### config.mk
export PLATFORM = ihp-sg13g2
export DESIGN_NAME = freq_meas_seq
export DESIGN_NICKNAME = d
export VERILOG_FILES = /design/src/rtl/freq_meas_pkg.sv /design/src/rtl/freq_gate_timer.sv /design/src/rtl/freq_meas_seq.sv
export SDC_FILE = /design/constraint.sdc
export NUM_CORES = 1
export LEC_CHECK = 0
export ABC_CLOCK_PERIOD_IN_PS = 2600
export BUFFER_PORTS_ARGS = -buffer_cell sg13g2_buf_2
export CAP_MARGIN = 20
export CORE_AREA = 18 18 184 187
export DETAILED_ROUTE_END_ITERATION = 8
export DIE_AREA = 0 0 202 205
export GPL_TIMING_DRIVEN = 0
export SLEW_MARGIN = 20
export SYNTH_ARGS = -nofsm -noshare
export SYNTH_HDL_FRONTEND = slang
export SYNTH_SLANG_ARGS = --single-unit
### constraint.sdc
create_clock -name clk_6M -period 2.6 [get_ports clk_6M]
set_clock_uncertainty 0.2 [all_clocks]
set_input_delay 0.39 -clock clk_6M [delete_from_list [all_inputs] [get_ports clk_6M]]
set_output_delay 0.39 -clock clk_6M [all_outputs]
set_load 0.01 [all_outputs]
### src/rtl/freq_meas_pkg.sv
// Shared types and default timing constants for the frequency-meter sequencer.
package freq_meas_pkg;

  localparam int CNT_W = 28;

  typedef enum logic [2:0] {
    ST_IDLE   = 3'd0,
    ST_GUARD  = 3'd1,
    ST_GATE   = 3'd2,
    ST_WAIT   = 3'd3,
    ST_RESULT = 3'd4
  } state_t;

  // Gate lengths are stored as (cycles - 1) of the 6 MHz clock
  localparam logic [CNT_W-1:0] DEF_GATE_T0     = 28'd5_999;
  localparam logic [CNT_W-1:0] DEF_GATE_T1     = 28'd59_999;
  localparam logic [CNT_W-1:0] DEF_GATE_T2     = 28'd599_999;
  localparam logic [CNT_W-1:0] DEF_GATE_T3     = 28'd5_999_999;
  localparam logic [CNT_W-1:0] DEF_TIMEOUT_CYC = 28'd6_000_000;
  localparam int               DEF_GUARD_CYC   = 4;
  localparam logic [CNT_W-1:0] DEF_MIN_SQU     = 28'd1000;

endpackage

### src/rtl/freq_gate_timer.sv
// Loadable down counter with terminal-count flag; shared by the guard, gate
// and timeout phases of the sequencer.
module freq_gate_timer
  import freq_meas_pkg::*;
(
  input  logic             clk,
  input  logic             rst_n,
  input  logic             load,
  input  logic [CNT_W-1:0] load_val,
  input  logic             dec,
  output logic             tc
);

  logic [CNT_W-1:0] cnt_r;

  // Reload has priority over decrement; the count parks at zero
  always_ff @(posedge clk or negedge rst_n) begin
    if (!rst_n) begin
      cnt_r <= {CNT_W{1'b0}};
    end else if (load) begin
      cnt_r <= load_val;
    end else if (dec && (cnt_r != {CNT_W{1'b0}})) begin
      cnt_r <= cnt_r - {{(CNT_W-1){1'b0}}, 1'b1};
    end else begin
      cnt_r <= cnt_r;
    end
  end

  assign tc = (cnt_r == {CNT_W{1'b0}});

endmodule

### src/rtl/freq_meas_seq.sv
// Reciprocal-counting frequency-meter sequencer: gate generation, result capture
// with timeout, single/continuous modes. Define FREQ_AUTORANGE_EN for autoranging.
module freq_meas_seq
  import freq_meas_pkg::*;
#(
  parameter logic [CNT_W-1:0] GATE_T0     = DEF_GATE_T0,
  parameter logic [CNT_W-1:0] GATE_T1     = DEF_GATE_T1,
  parameter logic [CNT_W-1:0] GATE_T2     = DEF_GATE_T2,
  parameter logic [CNT_W-1:0] GATE_T3     = DEF_GATE_T3,
  parameter logic [CNT_W-1:0] TIMEOUT_CYC = DEF_TIMEOUT_CYC,
`ifdef FREQ_AUTORANGE_EN
  parameter logic [CNT_W-1:0] MIN_SQU     = DEF_MIN_SQU,
`endif
  parameter int               GUARD_CYC   = DEF_GUARD_CYC
) (
  input  logic             clk_6M,
  input  logic             rst_n,
  input  logic             start,
  input  logic             cont,
  input  logic [1:0]       gate_sel,
  output logic             gate,
  input  logic             core_done,
  input  logic [CNT_W-1:0] core_cntclk,
  input  logic [CNT_W-1:0] core_cntsqu,
  output logic             res_valid,
  input  logic             res_ready,
  output logic [CNT_W-1:0] res_cntclk,
  output logic [CNT_W-1:0] res_cntsqu,
  output logic             res_timeout,
  output logic [1:0]       res_gsel,
  output logic             busy
);

  localparam logic [CNT_W-1:0] GUARD_LOAD   = CNT_W'(GUARD_CYC - 1);
  localparam logic [CNT_W-1:0] TIMEOUT_LOAD = TIMEOUT_CYC - 28'd1;

  state_t           state;
  logic [1:0]       sel_r;
  logic             t_load;
  logic             t_dec;
  logic [CNT_W-1:0] t_val;
  logic             t_tc;
  logic             retry;
  logic             xfer;

  function automatic logic [CNT_W-1:0] gate_len(input logic [1:0] s);
    case (s)
      2'd0:    gate_len = GATE_T0;
      2'd1:    gate_len = GATE_T1;
      2'd2:    gate_len = GATE_T2;
      2'd3:    gate_len = GATE_T3;
      default: gate_len = GATE_T3;
    endcase
  endfunction

`ifdef FREQ_AUTORANGE_EN
  // Too few square periods in this range: step to the next longer gate
  assign retry = (core_cntsqu < MIN_SQU) && (sel_r != 2'd3);
`else
  assign retry = 1'b0;
`endif

  assign xfer = res_valid & res_ready;

  // Timer control: reload at every phase entry, otherwise count down
  always_comb begin
    t_load = 1'b0;
    t_dec  = 1'b0;
    t_val  = GUARD_LOAD;
    case (state)
      ST_IDLE: begin
        if (start) begin
          t_load = 1'b1;
          t_val  = GUARD_LOAD;
        end else begin
          t_load = 1'b0;
        end
      end
      ST_GUARD: begin
        if (t_tc) begin
          t_load = 1'b1;
          t_val  = gate_len(sel_r);
        end else begin
          t_dec = 1'b1;
        end
      end
      ST_GATE: begin
        if (t_tc) begin
          t_load = 1'b1;
          t_val  = TIMEOUT_LOAD;
        end else begin
          t_dec = 1'b1;
        end
      end
      ST_WAIT: begin
        if (core_done) begin
          t_load = 1'b1;
          t_val  = GUARD_LOAD;
        end else begin
          t_dec = 1'b1;
        end
      end
      ST_RESULT: begin
        if (xfer) begin
          t_load = 1'b1;
          t_val  = GUARD_LOAD;
        end else begin
          t_dec = 1'b0;
        end
      end
      default: begin
        t_load = 1'b0;
      end
    endcase
  end

  freq_gate_timer u_timer (
    .clk      (clk_6M),
    .rst_n    (rst_n),
    .load     (t_load),
    .load_val (t_val),
    .dec      (t_dec),
    .tc       (t_tc)
  );

  // Sequencer state machine with registered outputs
  always_ff @(posedge clk_6M or negedge rst_n) begin
    if (!rst_n) begin
      state       <= ST_IDLE;
      sel_r       <= 2'd0;
      gate        <= 1'b0;
      res_valid   <= 1'b0;
      res_cntclk  <= {CNT_W{1'b0}};
      res_cntsqu  <= {CNT_W{1'b0}};
      res_timeout <= 1'b0;
      res_gsel    <= 2'd0;
      busy        <= 1'b0;
    end else begin
      case (state)
        ST_IDLE: begin
          if (start) begin
            sel_r <= gate_sel;
            busy  <= 1'b1;
            state <= ST_GUARD;
          end else begin
            state <= ST_IDLE;
          end
        end
        ST_GUARD: begin
          if (t_tc) begin
            gate  <= 1'b1;
            state <= ST_GATE;
          end else begin
            state <= ST_GUARD;
          end
        end
        ST_GATE: begin
          if (t_tc) begin
            gate  <= 1'b0;
            state <= ST_WAIT;
          end else begin
            state <= ST_GATE;
          end
        end
        ST_WAIT: begin
          // A done pulse on the last wait cycle beats the timeout
          if (core_done && retry) begin
            sel_r <= sel_r + 2'd1;
            state <= ST_GUARD;
          end else if (core_done) begin
            res_cntclk  <= core_cntclk;
            res_cntsqu  <= core_cntsqu;
            res_timeout <= 1'b0;
            res_gsel    <= sel_r;
            res_valid   <= 1'b1;
            state       <= ST_RESULT;
          end else if (t_tc) begin
            res_cntclk  <= {CNT_W{1'b0}};
            res_cntsqu  <= {CNT_W{1'b0}};
            res_timeout <= 1'b1;
            res_gsel    <= sel_r;
            res_valid   <= 1'b1;
            state       <= ST_RESULT;
          end else begin
            state <= ST_WAIT;
          end
        end
        ST_RESULT: begin
          if (xfer) begin
            res_valid <= 1'b0;
            if (cont) begin
              state <= ST_GUARD;
            end else begin
              busy  <= 1'b0;
              state <= ST_IDLE;
            end
          end else begin
            state <= ST_RESULT;
          end
        end
        default: begin
          gate      <= 1'b0;
          res_valid <= 1'b0;
          busy      <= 1'b0;
          state     <= ST_IDLE;
        end
      endcase
    end
  end

endmodule

==> results of run 1 <==
==> final cells by class <==
cell class              instances  share of cell area (%)
multi-input cells             283                    26.7
clock buffers                  17                    7.24
clock inverters                 1                  0.0526
repair buffers                176                    14.6
flip-flops and latches         95                    45.0
plain buffers                  30                    2.80
inverters                      71                    3.73
==> power by group through the flow <==
stage          clock network, mW  registers [mW]  logic (mW)
4_1_cts                     1.37            3.16        1.76
5_1_grt                     1.42            3.22        1.97
3_3_place_gp                   0            3.17        1.68
6_report                    1.35            3.16        1.79
2_1_floorplan                  0            3.21       0.911
3_5_place_dp                   0            3.16        1.78
==> tightest hold or removal path, delay by kind of cell <==
kind                   cells  cell delay (ns)
AOI/OAI and AO/OA          1             0.05
buffers and inverters      2             0.09
==> cell usage after synthesis (2+ instances only) <==
library cell / number / area [µm²]
buf_8: 2 / 47.2
nor4_1: 6 / 65.3
a21o_1: 6 / 76.2
a21oi_2: 5 / 72.6
o21ai_1: 53 / 481
and3_1: 2 / 25.4
nand4_1: 6 / 65.3
nor2_1: 34 / 247
buf_1: 15 / 109
nand2b_1: 4 / 36.3
or3_1: 4 / 50.8
and2_1: 6 / 54.4
a21oi_1: 24 / 218
nor3_1: 14 / 127
or2_1: 3 / 27.2
a22oi_1: 60 / 651
nor4_2: 3 / 65.3
buf_2: 10 / 90.7
nand2_1: 22 / 160
inv_1: 71 / 386
mux2_1: 4 / 72.6
nand3_1: 17 / 154
buf_4: 3 / 43.5
nor2b_1: 7 / 63.5
dfrbpq_1: 95 / 4650
==> timing repair <==
item / 4_1_cts / 5_1_grt
setup buffers: 0 / 8
gates resized for setup: 0 / 0
endpoints found under the setup margin: 0 / 19
==> cell families (layout without fill, tap and decap cells) <==
logic type / count (synthesis) / in the layout
compound gates: 149 / 149
simple gates: 129 / 129
buf+inv: 101 / 295
flops: 95 / 95
mux: 4 / 4
xor+xnor: 1 / 1
==> routing by layer <==
| metal | part of all wire [%] | GRT usage [%] |
|---|---|---|
| Metal5 | 0.036 | 0 |
| Metal2 | 48 | 14.6 |
| Metal3 | 49 | 11.0 |
| Metal4 | 2.3 | 0.109 |
==> flip-flops by register name, indices dropped and copies added, names as in the netlist <==
signal / cells
busy: 1
gate: 1
res_cntclk: 28
res_cntsqu: 28
res_gsel: 2
res_timeout: 1
res_valid: 1
sel_r: 2
state: 3
u_timer.cnt_r: 28
==> how the worst max path moves through the flow <==
stage	startpoint	end	slack (ns)	cells after the start
finish	u_timer.cnt_r[8]	u_timer.cnt_r[20]	0.33	11
global placement	u_timer.cnt_r[0]	u_timer.cnt_r[26]	0.32	7
global route	u_timer.cnt_r[8]	u_timer.cnt_r[20]	0.14	11
detailed placement	u_timer.cnt_r[0]	u_timer.cnt_r[20]	0.11	10
CTS	u_timer.cnt_r[0]	u_timer.cnt_r[20]	0.1	10
floorplan	u_timer.cnt_r[0]	u_timer.cnt_r[26]	0.80	7
==> metrics by stage <==
stage	hold WS (ns)	setup slack (ns)	power (mW)	cells	cell area (µm²)
2_1_floorplan	0.0491	0.801	4.12	479	8090
4_1_cts	0.0421	0.0989	6.30	665	10300
3_5_place_dp	0.0703	0.110	4.94	647	9540
6_report	0.0647	0.333	6.30	673	10400
5_1_grt	0.0398	0.142	6.60	673	10400
3_3_place_gp	0.0599	0.319	4.84	604	9220
==> flow_metrics.env, run 1 <==
export IMPL_synth_area_mux_share_pct=0.897
export IMPL_synth_simple_area_share_pct=14.3
export IMPL_ys_seq_elements=95
export IMPL_grt_max_degree=17
export IMPL_multi_input_area_um2=2760
export IMPL_synthesis_nets=543
export IMPL_holdBufCountCts=0
export IMPL_grt_usage_pct=6.34
export IMPL_num_vias=4019
export IMPL_hp_start="core_cntclk[14]"
export IMPL_netlist_instances=479
export IMPL_r2r_slack_ns=0.33
export IMPL_ctsLongestPathBuffers=2
export IMPL_fillers=1756
export IMPL_antennaDiodeCount=0
export IMPL_most_common_layout_cells="137 x buf_2, 95 x dfrbpq_1, 72 x inv_1"
export IMPL_switching_share_pct=27.0
export IMPL_yosysWarnings=1
export IMPL_tightest_slew_ns=0.418
export IMPL_max_slew_margin_pct=83.3
export IMPL_combPwrFrac_pct=28.4
export IMPL_setup_violations=0
export IMPL_synthFlopType="dfrbpq_1"
export IMPL_synth_compound_gate_area_share_pct=18.7
export IMPL_cts_max_level=4
export IMPL_crit_path_top_delay_cell="nor4_1"
export IMPL_clk_insertion_delay_late_ns=0.30
export IMPL_num_rows=44
export IMPL_postRouteAntennaNets=0
export IMPL_peakVddDrop_uv=19100
export IMPL_finalHoldViolations=0
export IMPL_status="complete, but fails checks"
export IMPL_r2r_cells=11
export IMPL_initial_core_util_pct=29.4
export IMPL_start_kind="flip-flop"
export IMPL_fin_util_pct=37.6
export IMPL_die_height_um=205
export IMPL_hold_depth=3
export IMPL_final_common_cell="buf_2"
export IMPL_clock_fmax_mhz=441
export IMPL_cts_tree="built"
export IMPL_period_needed_ns=2.27
export IMPL_wl_per_cell_um=29.0
export IMPL_dp_hpwl_um=15700
export IMPL_violations="max-fanout violations"
export IMPL_final_net_count=738
export IMPL_port_buffers=125
export IMPL_drv_fanout=1
export IMPL_viasPerCell=5.97
export IMPL_p_sw_mw=1.70
export IMPL_r2r_start="u_timer.cnt_r[8]"
export IMPL_cts_sinks=95
export IMPL_pwr_share_clk_pct=21.5
export IMPL_p_seq_share_pct=50.1
export IMPL_layout_drive_gt1_share_pct=25.0
export IMPL_hold_path_end="res_cntclk[14]"
export IMPL_dr_pass1_iters=4
export IMPL_p_int_mw=4.60
export IMPL_metal3_length_um=9590
export IMPL_hold_class="input pin to flip-flop"
export IMPL_drc=0
export IMPL_worstSetupPathType="flip-flop to flip-flop"
export IMPL_die_w_um=202
export IMPL_seqCellArea_um2=4650
export IMPL_tns_ns=0
export IMPL_synth_xor_area_share_pct=0.179
export IMPL_slew_viol_final=0
export IMPL_antenna_found_initial=0
export IMPL_worst_path_buf_inv=5
export IMPL_end_kind="flip-flop"
export IMPL_cts_inserted_buffers=17
export IMPL_grt_pass1_vias=4215
export IMPL_drt_iter0_drc=136
export IMPL_tap_cells=0
export IMPL_avgSynthCellArea_um2=16.9
export IMPL_cap_viol_max_count=0
export IMPL_worstPathArrival_ns=2.23
export IMPL_dieArea_um2=41400
export IMPL_root_buffer="buf_8"
export IMPL_grt_pass1_wl_um=29600
export IMPL_crit_required_ns=2.56
export IMPL_core_area_um2=27500
export IMPL_metal4WireLength_um=457
export IMPL_wl_um=19500
export IMPL_io_pins=126
export IMPL_post_route_period_util_pct=87.2
export IMPL_crit_chain="nor4_1, nand4_1, buf_2, or3_1, a21o_1, buf_4, buf_1, buf_4, buf_1, a21oi_1, a21oi_1"
export IMPL_overflow=0
export IMPL_critPathTopFamily="simple AND/OR/NAND/NOR gates"
export IMPL_seq_area_frac_synth_pct=57.5
export IMPL_gp_congestion=0.593
export IMPL_leakage_nw=1130
export IMPL_synth_comb_area_leader="compound AO/OA/AOI/OAI gates"
export IMPL_metal2_length_um=9470
export IMPL_clk_pin_slew_ns=0.03
export IMPL_power_density_nw_per_um2=609
export IMPL_syn2layout_area_growth_pct=28.0
export IMPL_rsz0062_at_grt="no"
export IMPL_r2r_end="u_timer.cnt_r[20]"
export IMPL_cp_max_fo=8
export IMPL_synthDistinctLibCells=28
export IMPL_syn_area_um2=8090
export IMPL_cpPeakStageDelay_ns=0.38
(Power assumes the default switching activity.)
==> inputs of run 2 (changes only) <==
Settings changed: ABC_AREA set to 1, CORE_AREA 18 18 184 187 to 18 18 188 191, DIE_AREA 0 0 202 205 to 0 0 206 209, RECOVER_POWER set to 25.
==> run 2 against run 1 <==
Effect of this change:
- the run still ends with max-fanout violations unresolved
- non-clock buffer count increased by 9
- global-route usage is 0.28 points lower
- combinational power shrank 56%
- register-to-register slack got worse by 0.16 ns
- power down 28%
- core utilization grew 0.25 points
- critical path depth is 9 higher
- routed wire length decreased by 0.43%
- first-iteration DRC count up 18%
- cell count increased by 13%
- area after synthesis is 4.9% higher
- sequential power is 25% lower
- highest routed layer unchanged
==> flow_metrics.env, run 2 <==
export IMPL_yosys_area_top_type="dfrbpq_1"
export IMPL_cap_viol_max_count=0
export IMPL_violations="max-fanout violations"
export IMPL_grt_pass1_wl_um=29600
export IMPL_dp_cells=708
export IMPL_synthesis_nets=611
export IMPL_rsz0062_at_grt="no"
export IMPL_grt_pass1_vias=4341
export IMPL_clk_insertion_delay_late_ns=0.30
export IMPL_hold_class="input pin to flip-flop"
export IMPL_metal3_length_um=9380
export IMPL_synth_top_cells_by_count="124 x nand2_1, 95 x dfrbpq_1, 87 x inv_1"
export IMPL_die_w_um=206
export IMPL_post_route_period_util_pct=93.5
export IMPL_synth_most_common_cell="nand2_1"
export IMPL_crit_path_top_delay_cell="dfrbpq_2"
export IMPL_antennaDiodeCount=0
export IMPL_cp_max_fo=8
export IMPL_cts_tree="built"
export IMPL_viasPerCell=5.53
export IMPL_tightest_slew_ns=0.259
export IMPL_leakage_nw=1180
export IMPL_antenna_found_initial=0
export IMPL_layout_drive_gt1_share_pct=23.9
export IMPL_finalHoldViolations=0
export IMPL_most_common_layout_cells="128 x buf_2, 124 x nand2_1, 93 x dfrbpq_1"
export IMPL_drc=0
export IMPL_clk_pin_slew_ns=0.03
export IMPL_peakVddDrop_uv=5810
export IMPL_clock_fmax_mhz=411
export IMPL_final_common_cell="buf_2"
export IMPL_power_density_nw_per_um2=414
export IMPL_die_height_um=209
export IMPL_cts_max_level=4
export IMPL_fillers=1849
export IMPL_ys_seq_elements=95
export IMPL_wl_um=19400
export IMPL_num_rows=45
export IMPL_initial_core_util_pct=29.4
export IMPL_synth_top_cells_by_area="dfrbpq_1 55%, nand2_1 11%, o21ai_1 8.1%"
export IMPL_holdBufCountCts=0
export IMPL_crit_required_ns=2.56
export IMPL_tns_ns=0
export IMPL_seq_area_frac_synth_pct=54.9
export IMPL_largestRegisters="res_cntclk: 28 flops, res_cntsqu: 28 flops, u_timer.cnt_r: 28 flops"
export IMPL_whs_ns=0.0563
export IMPL_netlist_instances=547
export IMPL_grt_max_degree=17
export IMPL_slew_viol_final=0
export IMPL_setup_violations=0
export IMPL_synth_top_area_share_pct=54.9
export IMPL_io_pins=126
export IMPL_yosysWarnings=1
export IMPL_dp_hpwl_um=15100
export IMPL_critPathTopFamily="simple AND/OR/NAND/NOR gates"
export IMPL_finalNonFillerCells=758
export IMPL_end_kind="flip-flop"
export IMPL_drt_iter0_drc=160
export IMPL_core_area_um2=28800
export IMPL_dr_pass1_iters=5
export IMPL_period_needed_ns=2.43
export IMPL_worstPathArrival_ns=2.39
export IMPL_maxUsedRoutingLayer="Metal5"
export IMPL_max_slew_margin_pct=89.7
export IMPL_postRouteAntennaNets=0
export IMPL_tap_cells=0
export IMPL_final_net_count=823
export IMPL_status="complete, but fails checks"
export IMPL_port_buffers=125
export IMPL_crit_chain="nor2_2, nand4_1, buf_1, nor3_2, nand3_1, nor3_2, nand3_1, buf_4, nor3_2, nand2_2, nand2_2, nand2_2, buf_8, buf_8, inv_8, buf_4, buf_8, buf_4, nand2_1, o21ai_1"
export IMPL_overflow=0
export IMPL_cts_inserted_buffers=17
export IMPL_avgSynthCellArea_um2=15.5
export IMPL_synthFlopType="dfrbpq_1"
export IMPL_cts_sinks=95
export IMPL_drv_fanout=1
export IMPL_synthDistinctLibCells=28
export IMPL_syn2layout_area_growth_pct=28.5
export IMPL_worst_path_buf_inv=8
export IMPL_gp_congestion=0.443
export IMPL_cpPeakStageDelay_ns=0.21
export IMPL_metal2_length_um=9820
export IMPL_wl_per_cell_um=25.7
export IMPL_start_kind="flip-flop"
export IMPL_metal4WireLength_um=215
export IMPL_syn_area_um2=8480
export IMPL_dieArea_um2=43100
export IMPL_ctsLongestPathBuffers=2
export IMPL_worstSetupPathType="flip-flop to flip-flop"
export IMPL_grt_usage_pct=6.05
export IMPL_num_vias=4188
export IMPL_root_buffer="buf_8"
-- run 2: changes by cell type after synthesis, moves of 7 or more --
cell	before	now
a21oi_1	24	15
nand2_2	0	7
inv_1	71	87
a22oi_1	60	1
o21ai_1	53	76
nand2b_1	4	11
nor2_1	34	27
nand2_1	22	124
buf_1	15	7
xnor2_1	1	12
buf_8	2	11
nand3_1	17	28
buf_2	10	1
nor3_1	14	5
-- run 2: worst reg2reg max path: cells and delay by family (launching register included) --
family / cells / stage delay (ns)
AO/OA/AOI/OAI: 1 / 0.04
buffers and inverters: 8 / 0.72
AND/OR/NAND/NOR: 11 / 1.13
flip-flops: 1 / 0.21
-- run 2: layer usage --
layer,track usage [%],vias up
Metal1,-,2218
Metal5,0,-
Metal4,0,8
Metal3,10.5,52
Metal2,14.0,1910
-- run 2: timing repair --
item / 4_1_cts / 5_1_grt
pin swaps: 2 / 5
gates resized for setup: 4 / 6
setup endpoints to repair: 46 / 66
setup buffers: 26 / 11
-- run 2: cell type report --
| class | instances | area (µm²) | share of cell area [%] |
|---|---|---|---|
| multi-input combinational | 340 | 2960 | 27.2 |
| inverter | 90 | 506 | 4.64 |
| buffer | 22 | 363 | 3.33 |
| timing repair buffer | 193 | 1660 | 15.2 |
| clock inverter | 1 | 5.44 | 0.0499 |
| clock buffer | 17 | 749 | 6.87 |
| sequential | 95 | 4660 | 42.7 |
-- run 2: final timing paths --
path                                   from                end  slack (ns)  cells past startpoint
max in group asynchronous             rst_n               gate        1.35                      4
setup reg to reg           u_timer.cnt_r[0]  u_timer.cnt_r[18]        0.17                     20
hold / removal              core_cntclk[17]     res_cntclk[17]        0.06                      3
setup / recovery           u_timer.cnt_r[0]  u_timer.cnt_r[18]        0.17                     20
hold reg to reg              res_cntclk[17]     res_cntclk[17]        0.10                      2
min in group asynchronous             rst_n        res_gsel[1]        0.35                      2
-- run 2: logic make-up (layout without fill, tap and decap cells) --
| group | Yosys count | in the layout | synth area share, % |
|---|---|---|---|
| AO/OA/AOI/OAI | 93 | 93 | 10.0 |
| XOR/XNOR | 13 | 13 | 2.22 |
| buffers and inverters | 112 | 323 | 10.2 |
| flip-flops | 95 | 95 | 54.9 |
| AND/OR/NAND/NOR | 234 | 234 | 22.7 |
-- run 2: metrics by stage --
stage	worst slack [ns]	cell area (µm²)	utilization [%]	power, mW
floorplan	0.574	8480	-	2.86
global placement	0.199	9620	33.4	3.07
detailed placement	-0.466	9880	34.3	3.10
CTS	0.00344	10800	37.6	4.52
global route	0.00322	10900	37.8	4.70
finish	0.170	10900	37.8	4.51
-- run 2: power breakdown --
group	internal, mW	switching, mW
Combinational	0.370	0.413
Clock	0.922	0.441
Sequential	2.26	0.109
Total	3.55	0.963
